**src/rtl/uart_pkg.sv**
```systemverilog
// Shared UART definitions: FSM state codes, frame constants and the bit-period helper.
// Used by both the transmitter and the receiver.
package uart_pkg;

    localparam int FRAME_DATA_BITS = 8;

    localparam logic [2:0] S_IDLE   = 3'd0;
    localparam logic [2:0] S_START  = 3'd1;
    localparam logic [2:0] S_DATA   = 3'd2;
    localparam logic [2:0] S_PARITY = 3'd3;
    localparam logic [2:0] S_STOP   = 3'd4;

    function automatic int uart_bit_period(input int clock_hz, input int baud);
        return clock_hz / baud;
    endfunction

endpackage

```
**src/rtl/uart_byte_fifo.sv**
```systemverilog
// Single-clock byte FIFO with push/pop, full/empty flags and an occupancy level.
// Depth is 2**FIFO_DEPTH_LOG2; pointers wrap naturally at that width.
module uart_byte_fifo
    import uart_pkg::*;
#(
    parameter int FIFO_DEPTH_LOG2 = 4
) (
    input  logic                       clk,
    input  logic                       rst,
    input  logic                       push,
    input  logic                       pop,
    input  logic [FRAME_DATA_BITS-1:0] wr_data,
    output logic [FRAME_DATA_BITS-1:0] rd_data,
    output logic                       full,
    output logic                       empty,
    output logic [FIFO_DEPTH_LOG2:0]   level
);

    localparam int                   DEPTH      = 1 << FIFO_DEPTH_LOG2;
    localparam logic [FIFO_DEPTH_LOG2:0] FULL_LEVEL = (FIFO_DEPTH_LOG2 + 1)'(DEPTH);

    logic [FRAME_DATA_BITS-1:0] mem [DEPTH];
    logic [FIFO_DEPTH_LOG2-1:0] wr_ptr;
    logic [FIFO_DEPTH_LOG2-1:0] rd_ptr;
    logic                       do_push;
    logic                       do_pop;

    assign full    = (level == FULL_LEVEL);
    assign empty   = (level == '0);
    assign do_push = push && !full;
    assign do_pop  = pop && !empty;
    assign rd_data = mem[rd_ptr];

    always_ff @(posedge clk) begin
        if (rst) begin
            wr_ptr <= '0;
            rd_ptr <= '0;
            level  <= '0;
        end else begin
            if (do_push) wr_ptr <= wr_ptr + 1'b1;
            if (do_pop)  rd_ptr <= rd_ptr + 1'b1;
            case ({do_push, do_pop})
                2'b10:   level <= level + 1'b1;
                2'b01:   level <= level - 1'b1;
                default: level <= level;
            endcase
        end
    end

    // NOTE: storage has no reset so it can map onto RAM; stale entries are unreachable once pointers clear.
    always_ff @(posedge clk) begin
        if (do_push) mem[wr_ptr] <= wr_data;
    end

endmodule

```
**src/rtl/uart_tx_fifo.sv**
```systemverilog
// Buffered 8N1 UART transmitter: byte FIFO in front of a registered-output serialiser.
// Define UART_TX_PARITY_EN to insert an even-parity bit between the data and stop bits.
module uart_tx_fifo
    import uart_pkg::*;
#(
    parameter int BAUD_RATE       = 9600,
    parameter int CLOCK_FREQ_HZ   = 12000000,
    parameter int FIFO_DEPTH_LOG2 = 4
) (
    input  logic                       clk,
    input  logic                       rst,
    input  logic [FRAME_DATA_BITS-1:0] in_data,
    input  logic                       in_valid,
    output logic                       in_ready,
    output logic                       tx,
    output logic                       busy,
    output logic [FIFO_DEPTH_LOG2:0]   fifo_level
);

    localparam int BIT_PERIOD = uart_bit_period(CLOCK_FREQ_HZ, BAUD_RATE);
    localparam int CNT_W      = (BIT_PERIOD > 2) ? $clog2(BIT_PERIOD) : 1;
    localparam int IDX_W      = $clog2(FRAME_DATA_BITS);

    localparam logic [CNT_W-1:0] CNT_LAST = CNT_W'(BIT_PERIOD - 1);
    localparam logic [IDX_W-1:0] IDX_LAST = IDX_W'(FRAME_DATA_BITS - 1);

    generate
        if (BIT_PERIOD < 2) begin : g_bad_bit_period
            $error("uart_tx_fifo: CLOCK_FREQ_HZ / BAUD_RATE must be at least 2");
        end
    endgenerate

    logic [2:0]                 state;
    logic [CNT_W-1:0]           bit_cnt;
    logic [IDX_W-1:0]           bit_idx;
    logic [FRAME_DATA_BITS-1:0] shift;
    logic [FRAME_DATA_BITS-1:0] head;
    logic                       fifo_full;
    logic                       fifo_empty;
    logic                       bit_last;
    logic                       push;
    logic                       pop;

    assign bit_last = (bit_cnt == CNT_LAST);
    assign in_ready = !rst && !fifo_full;
    assign push     = in_valid && in_ready;
    // Popping at the end of STOP lets the next start bit follow with no idle gap.
    assign pop      = !fifo_empty && ((state == S_IDLE) || ((state == S_STOP) && bit_last));
    assign busy     = (state != S_IDLE) || (fifo_level != '0);

    uart_byte_fifo #(
        .FIFO_DEPTH_LOG2(FIFO_DEPTH_LOG2)
    ) u_fifo (
        .clk    (clk),
        .rst    (rst),
        .push   (push),
        .pop    (pop),
        .wr_data(in_data),
        .rd_data(head),
        .full   (fifo_full),
        .empty  (fifo_empty),
        .level  (fifo_level)
    );

`ifdef UART_TX_PARITY_EN
    logic parity_bit;

    always_ff @(posedge clk) begin
        if (rst)      parity_bit <= 1'b0;
        else if (pop) parity_bit <= ^head;
    end
`endif

    always_ff @(posedge clk) begin
        if (rst) begin
            state   <= S_IDLE;
            bit_cnt <= '0;
            bit_idx <= '0;
            shift   <= '0;
            tx      <= 1'b1;
        end else begin
            bit_cnt <= ((state == S_IDLE) || bit_last) ? '0 : bit_cnt + 1'b1;
            case (state)
                S_IDLE: begin
                    if (pop) begin
                        state <= S_START;
                        shift <= head;
                        tx    <= 1'b0;
                    end
                end
                S_START: begin
                    if (bit_last) begin
                        state   <= S_DATA;
                        bit_idx <= '0;
                        tx      <= shift[0];
                        shift   <= shift >> 1;
                    end
                end
                S_DATA: begin
                    if (bit_last) begin
                        if (bit_idx == IDX_LAST) begin
`ifdef UART_TX_PARITY_EN
                            state <= S_PARITY;
                            tx    <= parity_bit;
`else
                            state <= S_STOP;
                            tx    <= 1'b1;
`endif
                        end else begin
                            bit_idx <= bit_idx + 1'b1;
                            tx      <= shift[0];
                            shift   <= shift >> 1;
                        end
                    end
                end
`ifdef UART_TX_PARITY_EN
                S_PARITY: begin
                    if (bit_last) begin
                        state <= S_STOP;
                        tx    <= 1'b1;
                    end
                end
`endif
                S_STOP: begin
                    if (bit_last) begin
                        if (pop) begin
                            state <= S_START;
                            shift <= head;
                            tx    <= 1'b0;
                        end else begin
                            state <= S_IDLE;
                        end
                    end
                end
                default: begin
                    state <= S_IDLE;
                    tx    <= 1'b1;
                end
            endcase
        end
    end

endmodule

```
**config.mk**
```make
export PLATFORM = asap7
export DESIGN_NAME = uart_tx_fifo
export DESIGN_NICKNAME = d
export VERILOG_FILES = /design/src/rtl/uart_pkg.sv /design/src/rtl/uart_byte_fifo.sv /design/src/rtl/uart_tx_fifo.sv
export SDC_FILE = /design/constraint.sdc
export NUM_CORES = 1
export LEC_CHECK = 0
export BUFFER_PORTS_ARGS = -buffer_cell BUFx2_ASAP7_75t_R
export CORE_ASPECT_RATIO = 1.4
export CORE_MARGIN = 1
export CORE_UTILIZATION = 39
export CORNER = BC
export DETAILED_ROUTE_END_ITERATION = 10
export GPL_TIMING_DRIVEN = 0
export PLACE_DENSITY = 0.65
export SYNTH_ARGS = -nofsm -noshare
export SYNTH_HDL_FRONTEND = slang
export SYNTH_HIERARCHICAL = 1
export SYNTH_MINIMUM_KEEP_SIZE = 0
export SYNTH_SLANG_ARGS = --single-unit
```
**constraint.sdc**
```tcl
# times in ps, capacitances in fF
create_clock -name clk -period 495 [get_ports clk]
set_input_delay 24.75 -clock clk [delete_from_list [all_inputs] [get_ports clk]]
set_output_delay 24.75 -clock clk [all_outputs]
set_load 0.5 [all_outputs]
```
# After elaboration in Yosys (flattened, before gate mapping)
# Memories as Yosys holds them, arrays and structs flattened. A register that Yosys moved wholly into a read port is not among the register bits.
# Cells that the tools add are included.
# classes
reduce_logical	24
mux	28
add_sub_neg	6
eq_ne	14
# ops
op	n
$mux W8	5
$pmux W8 S4	1
$mux W3	8
$pmux W3 S4	1
$add A11 B1 Y11 const B	1
$eq A11 B11 Y1 const B	1
$ne A2 B2 Y1 const B	5
$pmux W5 S2	1
$reduce_and A5 Y1	2
$add A4 B1 Y4 const B	2
$mux W1	8
$mux W4	2
$eq A3 B3 Y1 const B	2
$logic_and A1 B1 Y1	6
$pmux W3 S2	1
$add A5 B1 Y5 const B	1
$eq A5 B5 Y1 const B	1
$logic_not A5 Y1	1
$reduce_bool A5 Y1	1
$sub A5 B1 Y5 const B	1
$pmux W1 S4	1
$reduce_and A4 Y1	1
$reduce_bool A2 Y1	2
$reduce_bool A4 Y1	1
12 further kinds	16
# totals
elab_cells	81
input_bits	11
ram_bits	128
output_inout_bits	8
regBits	39
n_memories	1
# memory_table
name	depth	word_bits	rd	rd_clocked_by_memory_dff	write_ports	line_no	text
u_fifo.mem	16	8	1	1	1	uart_byte_fifo.sv:22	logic [FRAME_DATA_BITS-1:0] mem [DEPTH];

# Logic depth before layout (Yosys ltp)
# Gate-level depths: netlist (run 1).
# logic_depth
word_depth	7
depth_mapped	16

# Hierarchy
# The synthesis (run 1) kept the hierarchy.
# by_module_without_submodules
mod	seq_area_each_um2	cells_each	area_each_um2	instances
uart_byte_fifo	42.282	800	103.401	1
uart_tx_fifo	7.582	159	21.258	1

# Worst setup path after synthesis (run 1)
# OpenSTA, ideal clock, no wires.
# synth_path
path_kind	register to register
start	register bit_cnt[7]
end	register u_fifo.level[3]
t_arrival_ps	376.7
setup_ps	15.0
path_slack_ps	103.3
stages_incl_launch_ff	17
path_buffers	1
cell_sequence	DFFHQNx1 -> NOR3x1 -> AND5x2 -> AO21x2 -> BUFx3 -> AND4x1 -> INVx1 -> AO21x1 -> NOR2x1 -> FAx1 -> INVx1 -> FAx1 -> NAND2x1 -> OA221x2 -> AO31x2 -> XNOR2x2 -> AND2x2
# synth_between
elab_chain_len	7
elab_cells_between_ends	9
cone_classes	eq/ne (3); mux (1); reduce/logical (5)
# synth_rtl
element	line_no	text
start, declared	uart_tx_fifo.sv:34	logic [CNT_W-1:0] bit_cnt;
start signal, assigned	uart_tx_fifo.sv:82	bit_cnt <= ((state == S_IDLE) || bit_last) ? '0 : bit_cnt + 1'b1;
$eq A11 B11 Y1 (*)	uart_tx_fifo.sv:44	assign bit_last = (bit_cnt == CNT_LAST);
$logic_and A1 B1 Y1 (*)	uart_tx_fifo.sv:48	assign pop = !fifo_empty && ((state == S_IDLE) || ((state == S_STOP) && bit_last));
$logic_or A1 B1 Y1 (*)	uart_tx_fifo.sv:48	
$logic_and A1 B1 Y1 (*)	uart_tx_fifo.sv:48	
net pop	uart_tx_fifo.sv:42	logic pop;
$logic_and A1 B1 Y1 (*)	uart_byte_fifo.sv:31	assign do_pop = pop && !empty;
$eq A2 B1 Y1 / $eq A2 B2 Y1 (equally long branches)	uart_byte_fifo.sv:42	case ({do_push, do_pop})
$pmux W5 S2 / $reduce_bool A2 Y1 (equally long branches)	-	
end signal, assigned	uart_byte_fifo.sv:43	2'b10: level <= level + 1'b1;
end signal, assigned	uart_byte_fifo.sv:44	2'b01: level <= level - 1'b1;
end signal, assigned	uart_byte_fifo.sv:45	default: level <= level;
end, declared	uart_byte_fifo.sv:16	output logic [FIFO_DEPTH_LOG2:0] level
# The timed path passes the listed nets; every way through them passes the cells marked *.
# A chain may end at the register's enable or synchronous reset.

# Worst setup path in the final report (run 1)
# layout_path
start	register bit_cnt[0]
end	register u_fifo.level[3]
# The elaborated chain is that of the path after synthesis.

==> metrics.md, run 1 <==
| Metric | Value |
|---|---|
| DRT iter0 DRCs | `121` |
| Largest family of logic cells by synthesized area | `simple AND/OR/NAND/NOR gates` |
| DRT Pass-1 Iters | `3` |
| Share of synthesized cell area in and, or, nand and nor gates | `0.262` |
| Crit path cell chain | `INVx1 -> AND4x1 -> AO21x2 -> BUFx3 -> AND4x1 -> INVx1 -> AO21x1 -> NOR2x1 -> FAx1 -> INVx1 -> FAx1 -> NAND2x1 -> OA221x2 -> AO31x2 -> XNOR2x2 -> AND2x2` |
| Most common flop cell mapped by yosys | `DFFHQNx1_ASAP7_75t_R` |
| Cells after Synth | `959` |
| Final count of hold timing violations | `0` |
| RSZ-0062 raised after global routing | `false` |
| Total nets after synthesis | `972` |
| Largest net degree at the start of global routing | `17` |
| Detailed-route wire length per cell | `2.18 um` |
| CTS Root Cell | `BUFx4_ASAP7_75t_R` |
| Time the worst path needs with I/O delays and setup | `around 420 ps` |
| Slowest stage delay, CP | `51 ps` |
| Hold path depth | `4` |
| Highest Clock Rate | `between 2 and 2.5 GHz` |
| Kind of end point of the critical path | `register` |
| Fraction of final layout cells with drive strength greater than 1 | `0.319` |
| Total M3 wirelength after detailed routing | `1430 um` |
| Final Setup Violations | `0` |
| Xor/xnor cell area share of the yosys netlist | `0.0104` |
| Row count | `78` |
| Global-route congestion overflow total | `0` |
| Cell with the biggest individual delay on the critical path | `DFFHQNx1_ASAP7_75t_R` |
| Top metal layer carrying routed signals | `M5` |
| Final Skew | `4.65 ps` |
| Synthesized-area fraction occupied by ao, oa, aoi and oai cells | `0.227` |
| TritonCTS clock tree | `done` |
| Filler cell count in the final layout | `around 1500` |
| Type of the worst setup path | `reg -> reg` |
| Layout net count | `around 1000` |
| Arrival time at the worst endpoint | `473 ps` |
| FF+latch count, synth | `171` |
| Placeable core region | `317 um2` |
| Area leader, netlist | `DFFHQNx1_ASAP7_75t_R` |
| Number of vias per cell | `around 7` |
| Total detailed-routing wirelength | `2570 um` |
| Longest Clk Path Bufs | `2` |
| Adder and majority cell fraction of the synthesized area | `0.00327` |
| Rel. slew slack | `0.771` |
| Sink Count | `approximately 170` |
| Layout overhead on the synthesized area | `10.1%` |
| Wire length of the first global-routing pass | `3950 um` |
| I/O pins | `19` |
| Portion of the post-synthesis area used by sequential elements | `0.400` |
| M4 WL post-DR | `113 um` |
| Max Slew Vio Count | `0` |
| Multi-input gate area | `62.8 um2` |
| Post-detailed-route count of antenna-violating nets | `0` |
| H-tree level count | `4` |
| Fraction of registers with async set/reset | `0` |
| Setup TNS after final layout | `0 ps` |
| DRC violation count after routing | `0` |
| Syn. warnings | `33` |
| Most area-consuming cells after synthesis | `DFFHQNx1_ASAP7_75t_R, NAND2x1_ASAP7_75t_R, AO21x1_ASAP7_75t_R` |
| Number of global-route vias before repair | `about 7600` |
| FF/Latch Area | `49.9 um2` |
| Starting Density | `0.393` |
| Leading cell types in the layout, fill and taps excluded | `DFFHQNx1_ASAP7_75t_R, NAND2x1_ASAP7_75t_R, AO21x1_ASAP7_75t_R` |
| Die Outline Area | `396 um2` |
| Clock slew at reported path FFs | `13 ps` |
| Synth Area per Inst | `0.130 um2` |
| Detailed Place HPWL | `between 1500 and 2000 um` |
| Worst-case vdd ir drop | `4.88 mV` |
| Outcome | `complete, no violations` |
| CP dominant cell by count | `INVx1_ASAP7_75t_R` |
| Area share of the largest cell type after synthesis | `0.400` |
| Horizontal extent of the die | `between 15 and 20 um` |
| CP Launch Type | `register` |
| Maximum fanout along the worst path | `10` |
| PD cells | `14300 nW/um2` |
| Max cap viols | `0` |
| Data required time at the worst endpoint | `between 500 and 600 ps` |
| Actual transition at the worst max-transition pin | `73.4 ps` |
| Tcrit/Tclk final | `0.841` |
| Inserted Diodes | `0` |
| Final RePlAce weighted congestion | `0.559` |
| Routed via count | `8254` |
| Count of unique library cells instantiated by Yosys | `43` |
| Wire length on M2 | `987 um` |
| Number of buffers created by CTS | `17` |
| Source-to-sink clock delay at the later pin of the worst-skew pair | `between 60 and 70 ps` |
| Post-synthesis instance area | `roughly 120 um2` |
| Hold WC Path Type | `in -> reg` |
| Height of the die | `23.2 um` |
| Worst setup slack before clock tree synthesis | `75.1 ps` |
| Leakage dissipation | `slightly above 90 nW` |
| Fin worst setup slack | `78.7 ps` |
| Most frequent standard cell in the layout excluding fill and tap cells | `DFFHQNx1_ASAP7_75t_R` |
| R2r worst-path depth | `16` |
| IO buf count | `18` |
| GRT Resource Usage Total | `0.0796` |
| Setup Fix Bufs, Post-CTS | `0` |
## critical path: cells and delay by family, from the launching register on
| kind | cells | cell delay, ps |
|---|---|---|
| AO/OA/AOI/OAI | 4 | 96 |
| flip-flops | 1 | 51 |
| buffers and inverters | 4 | 67 |
| XOR/XNOR | 1 | 20 |
| AND/OR/NAND/NOR | 5 | 120 |
| adder cells (fa/ha/maj) | 2 | 47 |
## worst paths after layout
path                                        from              end  slack, ps
worst min-delay path                         rst       bit_idx[2]          3
worst max register to register        bit_cnt[0]  u_fifo/level[3]         79
worst min register to register  u_fifo/rd_ptr[2]         register         38
worst max-delay path                  bit_cnt[0]  u_fifo/level[3]         79
## cells in the mapped netlist, types with 8 or more instances
master,instances
OA21x2_ASAP7_75t_R,51
INVx1_ASAP7_75t_R,87
AND3x1_ASAP7_75t_R,27
OR2x2_ASAP7_75t_R,19
OR4x1_ASAP7_75t_R,8
AO21x1_ASAP7_75t_R,107
OA211x2_ASAP7_75t_R,61
AO21x2_ASAP7_75t_R,15
BUFx2_ASAP7_75t_R,41
AOI211x1_ASAP7_75t_R,9
OR3x1_ASAP7_75t_R,24
OAI21x1_ASAP7_75t_R,12
NAND2x1_ASAP7_75t_R,121
AND2x2_ASAP7_75t_R,14
DFFHQNx1_ASAP7_75t_R,171
BUFx6f_ASAP7_75t_R,19
AND4x1_ASAP7_75t_R,17
NOR2x1_ASAP7_75t_R,95
## where the power goes
group	leakage [nW]	internal [mW]	switching (mW)	total, mW
Combinational	64.3	0.381	0.390	0.772
Sequential	23.9	0.660	0.0611	0.721
Clock	4.86	0.271	0.205	0.475
## registers in the layout, summed over array words and instances (netlist names), named ones only
| register | cells |
|---|---|
| bit_cnt | 11 |
| bit_idx | 3 |
| shift | 8 |
| state | 3 |
| tx | 1 |
| u_fifo/level | 5 |
| u_fifo/mem | 128 |
| u_fifo/rd_ptr | 4 |
| u_fifo/wr_ptr | 4 |
## cells by family after synthesis
kind of cell             Yosys count
flip-flops                       171
buffers and inverters            162
AND/OR/NAND/NOR                  348
AO/OA/AOI/OAI                    268
adder cells (fa/ha/maj)            2
XOR/XNOR                           8
## through the flow
step | utilization | cells | hold slack, ps | power (mW) | instance area [um2]
finish | 0.433 | 1181 | 2.97 | 1.97 | 137
floorplan | - | 959 | 28.3 | 1.40 | 125
global placement | 0.411 | 1133 | 38.3 | 1.50 | 131
CTS | 0.433 | 1181 | 2.56 | 1.97 | 137
detailed placement | 0.411 | 1133 | 39.2 | 1.50 | 131
global route | 0.433 | 1181 | 0.449 | 2.02 | 137
## final cells by class
cell class / instances / area share
inverters: 89 / 0.0286
well taps: 156 / 0.0331
clock buffers: 25 / 0.0344
clock inverters: 6 / 0.00563
plain buffers: 73 / 0.0592
repair buffers: 35 / 0.0186
multi-input cells: 626 / 0.457
flip-flops and latches: 171 / 0.363
## timing repair
| item | 4_1_cts | 5_1_grt |
|---|---|---|
| hold endpoints to repair | 52 | 0 |
| gates resized for setup | 0 | 0 |
| hold buffers | 17 | 0 |
## per-layer routing
layer  GRT usage  up-vias
M1             -     3325
M2         0.164     4642
M3         0.184      257
M4        0.0165       30
M5        0.0175        0
M6             0        0
M7             0        -
Note: power is estimated with default switching activity, not from simulation.
==> inputs of run 2 (changes only) <==
--- a/config.mk
+++ b/config.mk
@@ -12,7 +12,7 @@
 export CORNER = BC
 export DETAILED_ROUTE_END_ITERATION = 10
 export GPL_TIMING_DRIVEN = 0
-export PLACE_DENSITY = 0.65
+export PLACE_DENSITY = 0.67
 export SYNTH_ARGS = -nofsm -noshare
 export SYNTH_HDL_FRONTEND = slang
 export SYNTH_HIERARCHICAL = 1
==> constraint.sdc (replaced) <==
# times in ps, capacitances in fF
create_clock -name clk -period 380 [get_ports clk]
set_input_delay 19 -clock clk [delete_from_list [all_inputs] [get_ports clk]]
set_output_delay 19 -clock clk [all_outputs]
set_load 0.5 [all_outputs]
==> run 2 against run 1 <==
  * Power increased by 37%
  * Sequential power grew 30%
  * Die area is the same
  * Fmax is 14% higher
  * Global-route usage barely moved
  * Largest power group unchanged
  * Highest routed layer unchanged
==> metrics.md, run 2 (synthesized netlist as in run 1, its figures left out) <==
| Metric | Value |
|---|---|
| Max reg flops | `128 (unchanged)` |
| Fraction of power consumed by sequential logic | `0.349 (was 0.367)` |
| Leading cell types in the layout, fill and taps excluded | `DFFHQNx1_ASAP7_75t_R, NAND2x1_ASAP7_75t_R, AO21x1_ASAP7_75t_R (unchanged)` |
| Max Slew Vio Count | `0 (unchanged)` |
| DRC violation count after routing | `0 (unchanged)` |
| Post-route cell area | `139 um2 (was 137 um2)` |
| Hold WC Path Type | `in -> reg (unchanged)` |
| Horizontal extent of the die | `17.1 um (unchanged)` |
| Top metal layer carrying routed signals | `M5 (unchanged)` |
| Switching pwr | `0.863 mW (was 0.656 mW)` |
| Kind of end point of the critical path | `register (unchanged)` |
| DRT Pass-1 Iters | `4 (was 3)` |
| M4 WL post-DR | `134 um (was 113 um)` |
| Tcrit/Tclk final | `0.961 (was 0.841)` |
| Wire length of the first global-routing pass | `3960 um (was 3950 um)` |
| Highest Clock Rate | `2.74 GHz (was 2.40 GHz)` |
| IO buf count | `18 (unchanged)` |
| Detailed-route wire length per cell | `2.16 um (was 2.18 um)` |
| Post-detailed-route count of antenna-violating nets | `0 (unchanged)` |
| Data required time at the worst endpoint | `435 ps (was 551 ps)` |
| Global-route congestion overflow total | `0 (unchanged)` |
| Leakage dissipation | `95.7 nW (was 93.1 nW)` |
| Number of global-route vias before repair | `7533 (was 7619)` |
| CTS Root Cell | `BUFx4_ASAP7_75t_R (unchanged)` |
| R2r worst-path depth | `15 (was 16)` |
| TritonCTS clock tree | `done (unchanged)` |
| Final RePlAce weighted congestion | `0.556 (was 0.559)` |
| Final Skew | `5.15 ps (was 4.65 ps)` |
| Largest net degree at the start of global routing | `17 (unchanged)` |
| Total M3 wirelength after detailed routing | `1430 um (about the same)` |
| Clock slew at reported path FFs | `14 ps (was 13 ps)` |
| Die Outline Area | `396 um2 (unchanged)` |
| Sink Count | `171 (unchanged)` |
| Maximum fanout along the worst path | `9 (was 10)` |
| Cell with the biggest individual delay on the critical path | `DFFHQNx2_ASAP7_75t_R (was DFFHQNx1_ASAP7_75t_R)` |
| Start of the worst register-to-register path | `bit_cnt[7] (was bit_cnt[0])` |
| PD cells | `19300 nW/um2 (was 14300 nW/um2)` |
| Total detailed-routing wirelength | `2580 um (was 2570 um)` |
| Terminus of the critical flop-to-flop path | `u_fifo/level[3] (unchanged)` |
| Routed via count | `8277 (was 8254)` |
| Final Setup Violations | `0 (unchanged)` |
| Most frequent standard cell in the layout excluding fill and tap cells | `DFFHQNx1_ASAP7_75t_R (unchanged)` |
| Outcome | `complete, no violations (unchanged)` |
| Fraction of final layout cells with drive strength greater than 1 | `0.335 (was 0.319)` |
| Source-to-sink clock delay at the later pin of the worst-skew pair | `64 ps (was 65 ps)` |
| Number of buffers created by CTS | `17 (unchanged)` |
| GRT Resource Usage Total | `0.0794 (was 0.0796)` |
| Slowest stage delay, CP | `44 ps (was 51 ps)` |
| Combinational power share | `0.385 (was 0.392)` |
| FF/Latch Area | `49.9 um2 (about the same)` |
| RSZ-0062 raised after global routing | `false (unchanged)` |
| Most flop-heavy register | `u_fifo/mem (unchanged)` |
| Actual transition at the worst max-transition pin | `72.5 ps (was 73.4 ps)` |
| Layout net count | `1038 (was 1026)` |
| Placeable core region | `317 um2 (unchanged)` |
| DRT iter0 DRCs | `146 (was 121)` |
| Arrival time at the worst endpoint | `420 ps (was 473 ps)` |
| Part of the total power dissipated in the clock network | `0.266 (was 0.241)` |
| Hold path depth | `5 (was 4)` |
| Count of placed standard cells including taps | `1133 (unchanged)` |
| Share of total power consumed by net switching | `0.321 (was 0.333)` |
| I/O pins | `19 (unchanged)` |
| Final cell count without fillers | `1194 (was 1181)` |
| Inserted Diodes | `0 (unchanged)` |
| CP Launch Type | `register (unchanged)` |
| Crit path launch | `bit_cnt[7] (was bit_cnt[0])` |
| Worst-case vdd ir drop | `6.31 mV (was 4.88 mV)` |
| Time the worst path needs with I/O delays and setup | `365 ps (was 416 ps)` |
| Detailed Place HPWL | `1790 um (was 1810 um)` |
| Type of the worst setup path | `reg -> reg (unchanged)` |
| Crit path cell chain | `NOR3x1 -> AND5x2 -> AO21x2 -> AND4x2 -> INVx2 -> AO21x2 -> NOR2x2 -> FAx1 -> INVx1 -> FAx1 -> NAND2x1 -> OA221x2 -> AO31x2 -> XNOR2x2 -> AND2x2 (was INVx1 -> AND4x1 -> AO21x2 -> BUFx3 -> AND4x1 -> INVx1 -> AO21x1 -> NOR2x1 -> FAx1 -> INVx1 -> FAx1 -> NAND2x1 -> OA221x2 -> AO31x2 -> XNOR2x2 -> AND2x2)` |
| Number of vias per cell | `6.93 (was 6.99)` |
| Worst setup slack before clock tree synthesis | `-20.4 ps (was 75.1 ps)` |
| Max cap viols | `0 (unchanged)` |
| Rel. slew slack | `0.773 (was 0.771)` |
| Registers with the most flip-flops | `u_fifo/mem: 128 flops, bit_cnt: 11 flops, shift: 8 flops (unchanged)` |
| Filler cell count in the final layout | `1569 (was 1535)` |
| Layout overhead on the synthesized area | `11.7% (was 10.1%)` |
| Longest Clk Path Bufs | `2 (unchanged)` |
| Final count of hold timing violations | `0 (unchanged)` |
| H-tree level count | `4 (unchanged)` |
| Wire length on M2 | `986 um (was 987 um)` |
| Row count | `78 (unchanged)` |
| Register-to-Register Setup Slack | `15 ps (was 79 ps)` |
| Startpoint of the worst hold path | `rst (unchanged)` |
| Total internal power | `1.82 mW (was 1.31 mW)` |
| Starting Density | `0.393 (unchanged)` |
| Height of the die | `23.2 um (unchanged)` |
| Standard cell area after detailed placement | `131 um2 (about the same)` |
| Multi-input gate area | `62.9 um2 (was 62.8 um2)` |
| Fin worst setup slack | `15.0 ps (was 78.7 ps)` |
==> run 2: changes by cell type in the layout (fill, tap and decap cells not counted), moves of 2 or more <==
cell                  change
INVx3_ASAP7_75t_R         +2
BUFx4f_ASAP7_75t_R        -3
DFFHQNx1_ASAP7_75t_R      -3
AND4x2_ASAP7_75t_R        +2
BUFx12_ASAP7_75t_R        -2
BUFx24_ASAP7_75t_R        +4
INVx5_ASAP7_75t_R         -3
BUFx3_ASAP7_75t_R        +11
BUFx2_ASAP7_75t_R         +4
AND4x1_ASAP7_75t_R        -2
DFFHQNx2_ASAP7_75t_R      +3
==> run 2: critical path: cells and delay by family (launching register included) <==
| family | cells | cell delay, ps |
|---|---|---|
| flip-flops | 1 | 44 |
| buffers and inverters | 2 | 27 |
| adder cells (fa/ha/maj) | 2 | 43 |
| AND/OR/NAND/NOR | 6 | 127 |
| AO/OA/AOI/OAI | 4 | 88 |
| XOR/XNOR | 1 | 20 |
==> run 2: metal layers <==
metal	vias up	track usage
M1	3351	-
M2	4603	0.168
M3	296	0.181
M4	27	0.0144
M5	0	0.0173
M6	0	0
M7	-	0
==> run 2: cell type report <==
| type | count | share of cell area |
|---|---|---|
| Clock inverter | 5 | 0.00293 |
| Buffer | 72 | 0.0577 |
| Timing Repair Buffer | 48 | 0.0264 |
| Sequential cell | 171 | 0.358 |
| Multi-Input combinational cell | 626 | 0.451 |
| Tap cell | 156 | 0.0327 |
| Clock buffer | 27 | 0.0422 |
| Inverter | 89 | 0.0283 |
==> run 2: repair_timing <==
action                                  CTS  global route
gates cloned                              0             0
endpoints found under the setup margin    1             1
hold buffers                             18             0
resized for setup                         3             1
setup buffers                             6             6
endpoints found under the hold margin    57             0
pin swaps                                 1             3
==> run 2: power groups by stage <==
stage | Clock [mW] | Combinational, mW | Sequential, mW
2_1_floorplan | 0 | 0.875 | 0.956
3_3_place_gp | 0 | 0.996 | 0.963
3_5_place_dp | 0 | 0.998 | 0.963
4_1_cts | 0.719 | 1.02 | 0.939
5_1_grt | 0.737 | 1.08 | 0.944
6_report | 0.714 | 1.04 | 0.939
==> run 2: worst max path at each step <==
stage                            endpoint  cells past startpoint
after floorplan           u_fifo/level[3]                     16
after global placement    u_fifo/level[3]                     16
after detailed placement  u_fifo/level[3]                     16
after CTS                 u_fifo/level[3]                     16
after global routing      u_fifo/level[3]                     15
final                     u_fifo/level[3]                     15
==> run 2: per-stage QoR <==
stage / power [mW] / TNS (ps) / hold WS (ps) / util
after global placement: 1.96 / -17.2 / 38.4 / 0.412
after global routing: 2.76 / 0 / 1.86 / 0.439
after detailed placement: 1.96 / -20.4 / 39.1 / 0.412
after CTS: 2.67 / 0 / 0.164 / 0.437
after floorplan: 1.83 / 0 / 22.6 / -
final: 2.69 / 0 / 2.25 / 0.439
==> inputs of run 3 (changes only) <==
--- a/config.mk
+++ b/config.mk
@@ -13,6 +13,7 @@
 export DETAILED_ROUTE_END_ITERATION = 10
 export GPL_TIMING_DRIVEN = 0
 export PLACE_DENSITY = 0.67
+export RECOVER_POWER = 100
 export SYNTH_ARGS = -nofsm -noshare
 export SYNTH_HDL_FRONTEND = slang
 export SYNTH_HIERARCHICAL = 1
==> run 3 against run 2 <==
  * Core utilization shrank 1.2 points
  * Via count shrank 0.14%
  * Sequential share of layout area grew 0.98 points
  * Final area shrank 2.7%
  * Clock-buffer cell count is the same
  * First-iteration DRC count grew 16%
  * Clock power is essentially flat
  * Setup slack lost 0.75 ps
  * Fmax shrank 0.20%
  * Power shrank 0.54%
  * Largest cell class unchanged
==> metrics.md, run 3 (synthesized netlist as in run 1, its figures left out) <==
| Metric | Value |
|---|---|
| Maximum fanout along the worst path | `9 (unchanged)` |
| Source-to-sink clock delay at the later pin of the worst-skew pair | `65 ps (was 64 ps)` |
| Largest net degree at the start of global routing | `17 (unchanged)` |
| Hold path depth | `5 (unchanged)` |
| Start of the worst register-to-register path | `bit_cnt[7] (unchanged)` |
| Rel. slew slack | `0.762 (was 0.773)` |
| Die Outline Area | `396 um2 (unchanged)` |
| Number of buffers created by CTS | `17 (unchanged)` |
| Data required time at the worst endpoint | `435 ps (about the same)` |
| Row count | `78 (unchanged)` |
| Max reg flops | `128 (unchanged)` |
| Gr busiest metal | `M3 (unchanged)` |
| Type of the worst setup path | `reg -> reg (unchanged)` |
| H-tree level count | `4 (unchanged)` |
| Most frequent standard cell in the layout excluding fill and tap cells | `DFFHQNx1_ASAP7_75t_R (unchanged)` |
| Final count of hold timing violations | `0 (unchanged)` |
| Max cap viols | `0 (unchanged)` |
| Inserted Diodes | `0 (unchanged)` |
| Layout net count | `1038 (unchanged)` |
| CTS Root Cell | `BUFx4_ASAP7_75t_R (unchanged)` |
| Total internal power | `1.81 mW (was 1.82 mW)` |
| Highest Clock Rate | `2.73 GHz (was 2.74 GHz)` |
| DRC violation count after routing | `0 (unchanged)` |
| Fraction of power consumed by sequential logic | `0.351 (was 0.349)` |
| Part of the total power dissipated in the clock network | `0.267 (was 0.266)` |
| Registers with the most flip-flops | `u_fifo/mem: 128 flops, bit_cnt: 11 flops, shift: 8 flops (unchanged)` |
| FF/Latch Area | `49.9 um2 (unchanged)` |
| M4 Resource Use GR | `0.0144 (unchanged)` |
| Post-detailed-route count of antenna-violating nets | `0 (unchanged)` |
| Crit path launch | `bit_cnt[7] (unchanged)` |
| Power Total | `2.67 mW (was 2.69 mW)` |
| Actual transition at the worst max-transition pin | `76.3 ps (was 72.5 ps)` |
| DRT Pass-1 Iters | `4 (unchanged)` |
| Placeable core region | `317 um2 (unchanged)` |
| Horizontal extent of the die | `17.1 um (unchanged)` |
| Number of global-route vias before repair | `7533 (unchanged)` |
| Switching pwr | `0.858 mW (was 0.863 mW)` |
| Startpoint of the worst hold path | `rst (unchanged)` |
| Max Slew Vio Count | `0 (unchanged)` |
| Tcrit/Tclk final | `0.963 (was 0.961)` |
| Count of placed standard cells including taps | `1133 (unchanged)` |
| Share of total power consumed by net switching | `0.321 (about the same)` |
| Longest Clk Path Bufs | `2 (unchanged)` |
| Wire length of the first global-routing pass | `3960 um (unchanged)` |
| Time the worst path needs with I/O delays and setup | `366 ps (was 365 ps)` |
| Clock slew at reported path FFs | `13 ps (was 14 ps)` |
| Worst-case vdd ir drop | `6.22 mV (was 6.31 mV)` |
| R2r worst-path depth | `15 (unchanged)` |
| Final cell count without fillers | `1194 (unchanged)` |
| CP Launch Type | `register (unchanged)` |
| PD cells | `19700 nW/um2 (was 19300 nW/um2)` |
| Fraction of final layout cells with drive strength greater than 1 | `0.326 (was 0.335)` |
| DRT iter0 DRCs | `170 (was 146)` |
| RSZ-0062 raised after global routing | `false (unchanged)` |
| Sink Count | `171 (unchanged)` |
| Filler cell count in the final layout | `1605 (was 1569)` |
| Detailed-route wire length per cell | `2.15 um (was 2.16 um)` |
| Starting Density | `0.393 (unchanged)` |
| Final Skew | `5.32 ps (was 5.15 ps)` |
| Global-route congestion overflow total | `0 (unchanged)` |
| Final Setup Violations | `0 (unchanged)` |
| M2 Usage GRT | `0.168 (unchanged)` |
| IO buf count | `18 (unchanged)` |
| Number of vias per cell | `6.92 (was 6.93)` |
| Detailed Place HPWL | `1790 um (unchanged)` |
| Outcome | `complete, no violations (unchanged)` |
| GRT Resource Usage Total | `0.0794 (unchanged)` |
| Most flop-heavy register | `u_fifo/mem (unchanged)` |
| TritonCTS clock tree | `done (unchanged)` |
| Arrival time at the worst endpoint | `420 ps (about the same)` |
| Terminus of the critical flop-to-flop path | `u_fifo/level[3] (unchanged)` |
| Kind of end point of the critical path | `register (unchanged)` |
| Combinational power share | `0.382 (was 0.385)` |
| Leading cell types in the layout, fill and taps excluded | `DFFHQNx1_ASAP7_75t_R, NAND2x1_ASAP7_75t_R, BUFx2_ASAP7_75t_R (was DFFHQNx1_ASAP7_75t_R, NAND2x1_ASAP7_75t_R, AO21x1_ASAP7_75t_R)` |
| Multi-input gate area | `61.9 um2 (was 62.9 um2)` |
| Total detailed-routing wirelength | `2570 um (was 2580 um)` |
| Leakage dissipation | `89.5 nW (was 95.7 nW)` |
| Global-route M3 utilization | `0.181 (unchanged)` |
| Register-to-Register Setup Slack | `14 ps (was 15 ps)` |
| Final RePlAce weighted congestion | `0.556 (unchanged)` |
| I/O pins | `19 (unchanged)` |
| Layout overhead on the synthesized area | `8.71% (was 11.7%)` |
| Hold WC Path Type | `in -> reg (unchanged)` |
| Routed via count | `8265 (was 8277)` |
| Height of the die | `23.2 um (unchanged)` |
-- run 3: worst max-delay path, stage by stage, from the launching register on --
cell                  delay (ps)
DFFHQNx2_ASAP7_75t_R          44
NOR3x1_ASAP7_75t_R            12
AND5x2_ASAP7_75t_R            37
AO21x2_ASAP7_75t_R            28
AND4x2_ASAP7_75t_R            33
INVx2_ASAP7_75t_R             11
AO21x1_ASAP7_75t_R            23
NOR2x2_ASAP7_75t_R            13
FAx1_ASAP7_75t_R              16
INVx1_ASAP7_75t_R             16
FAx1_ASAP7_75t_R              27
NAND2x1_ASAP7_75t_R           19
OA221x2_ASAP7_75t_R           18
AO31x2_ASAP7_75t_R            18
XNOR2x2_ASAP7_75t_R           20
AND2x2_ASAP7_75t_R            14
-- run 3: final cells by class --
cell class,count,share of cell area
flip-flops and latches,171,0.368
clock buffers,27,0.0434
repair buffers,48,0.0268
inverters,89,0.0288
well taps,156,0.0336
clock inverters,5,0.00301
multi-input cells,626,0.457
plain buffers,72,0.0395
-- run 3: what timing repair did --
| item | in CTS | in global routing |
|---|---|---|
| endpoints found under the setup margin | 1 | 1 |
| resized for setup | 3 | 1 |
| pin swaps | 1 | 3 |
| setup buffers | 6 | 6 |
| endpoints found under the hold margin | 57 | 0 |
| hold buffers | 18 | 0 |
-- run 3: worst max path at each step --
stage	to	slack, ps	depth (start not counted)
floorplan	u_fifo/level[3]	3	16
global placement	u_fifo/level[3]	-17	16
detailed placement	u_fifo/level[3]	-20	16
CTS	u_fifo/level[3]	3	16
global route	u_fifo/level[3]	3	16
finish	u_fifo/level[3]	14	15
-- run 3: per-layer routing --
metal | routed length, um | up-vias | part of all wire
M2 | 984 | 4591 | 0.38
M4 | 133 | 25 | 0.052
M5 | 32 | 0 | 0.012
M6 | 0 | 0 | 0
M3 | 1420 | 298 | 0.55
M7 | 0 | - | 0
M1 | - | 3351 | -
-- run 3: metrics by stage --
step                setup TNS [ps]  utilization  worst slack, ps  instance area [um2]  hold slack [ps]
detailed placement           -20.4        0.412            -20.4                  131             39.1
global route                     0        0.427             2.54                  136             1.86
global placement             -17.2        0.412            -17.2                  131             38.4
finish                           0        0.427             14.2                  136             2.42
floorplan                        0            -             3.32                  125             22.6
CTS                              0        0.437             2.79                  139            0.164
-- run 3: power groups by stage --
stage	clock network [mW]	logic, mW	registers, mW
global placement	0	0.996	0.963
finish	0.714	1.02	0.938
detailed placement	0	0.998	0.963
global route	0.737	1.06	0.943
CTS	0.719	1.02	0.939
floorplan	0	0.875	0.956
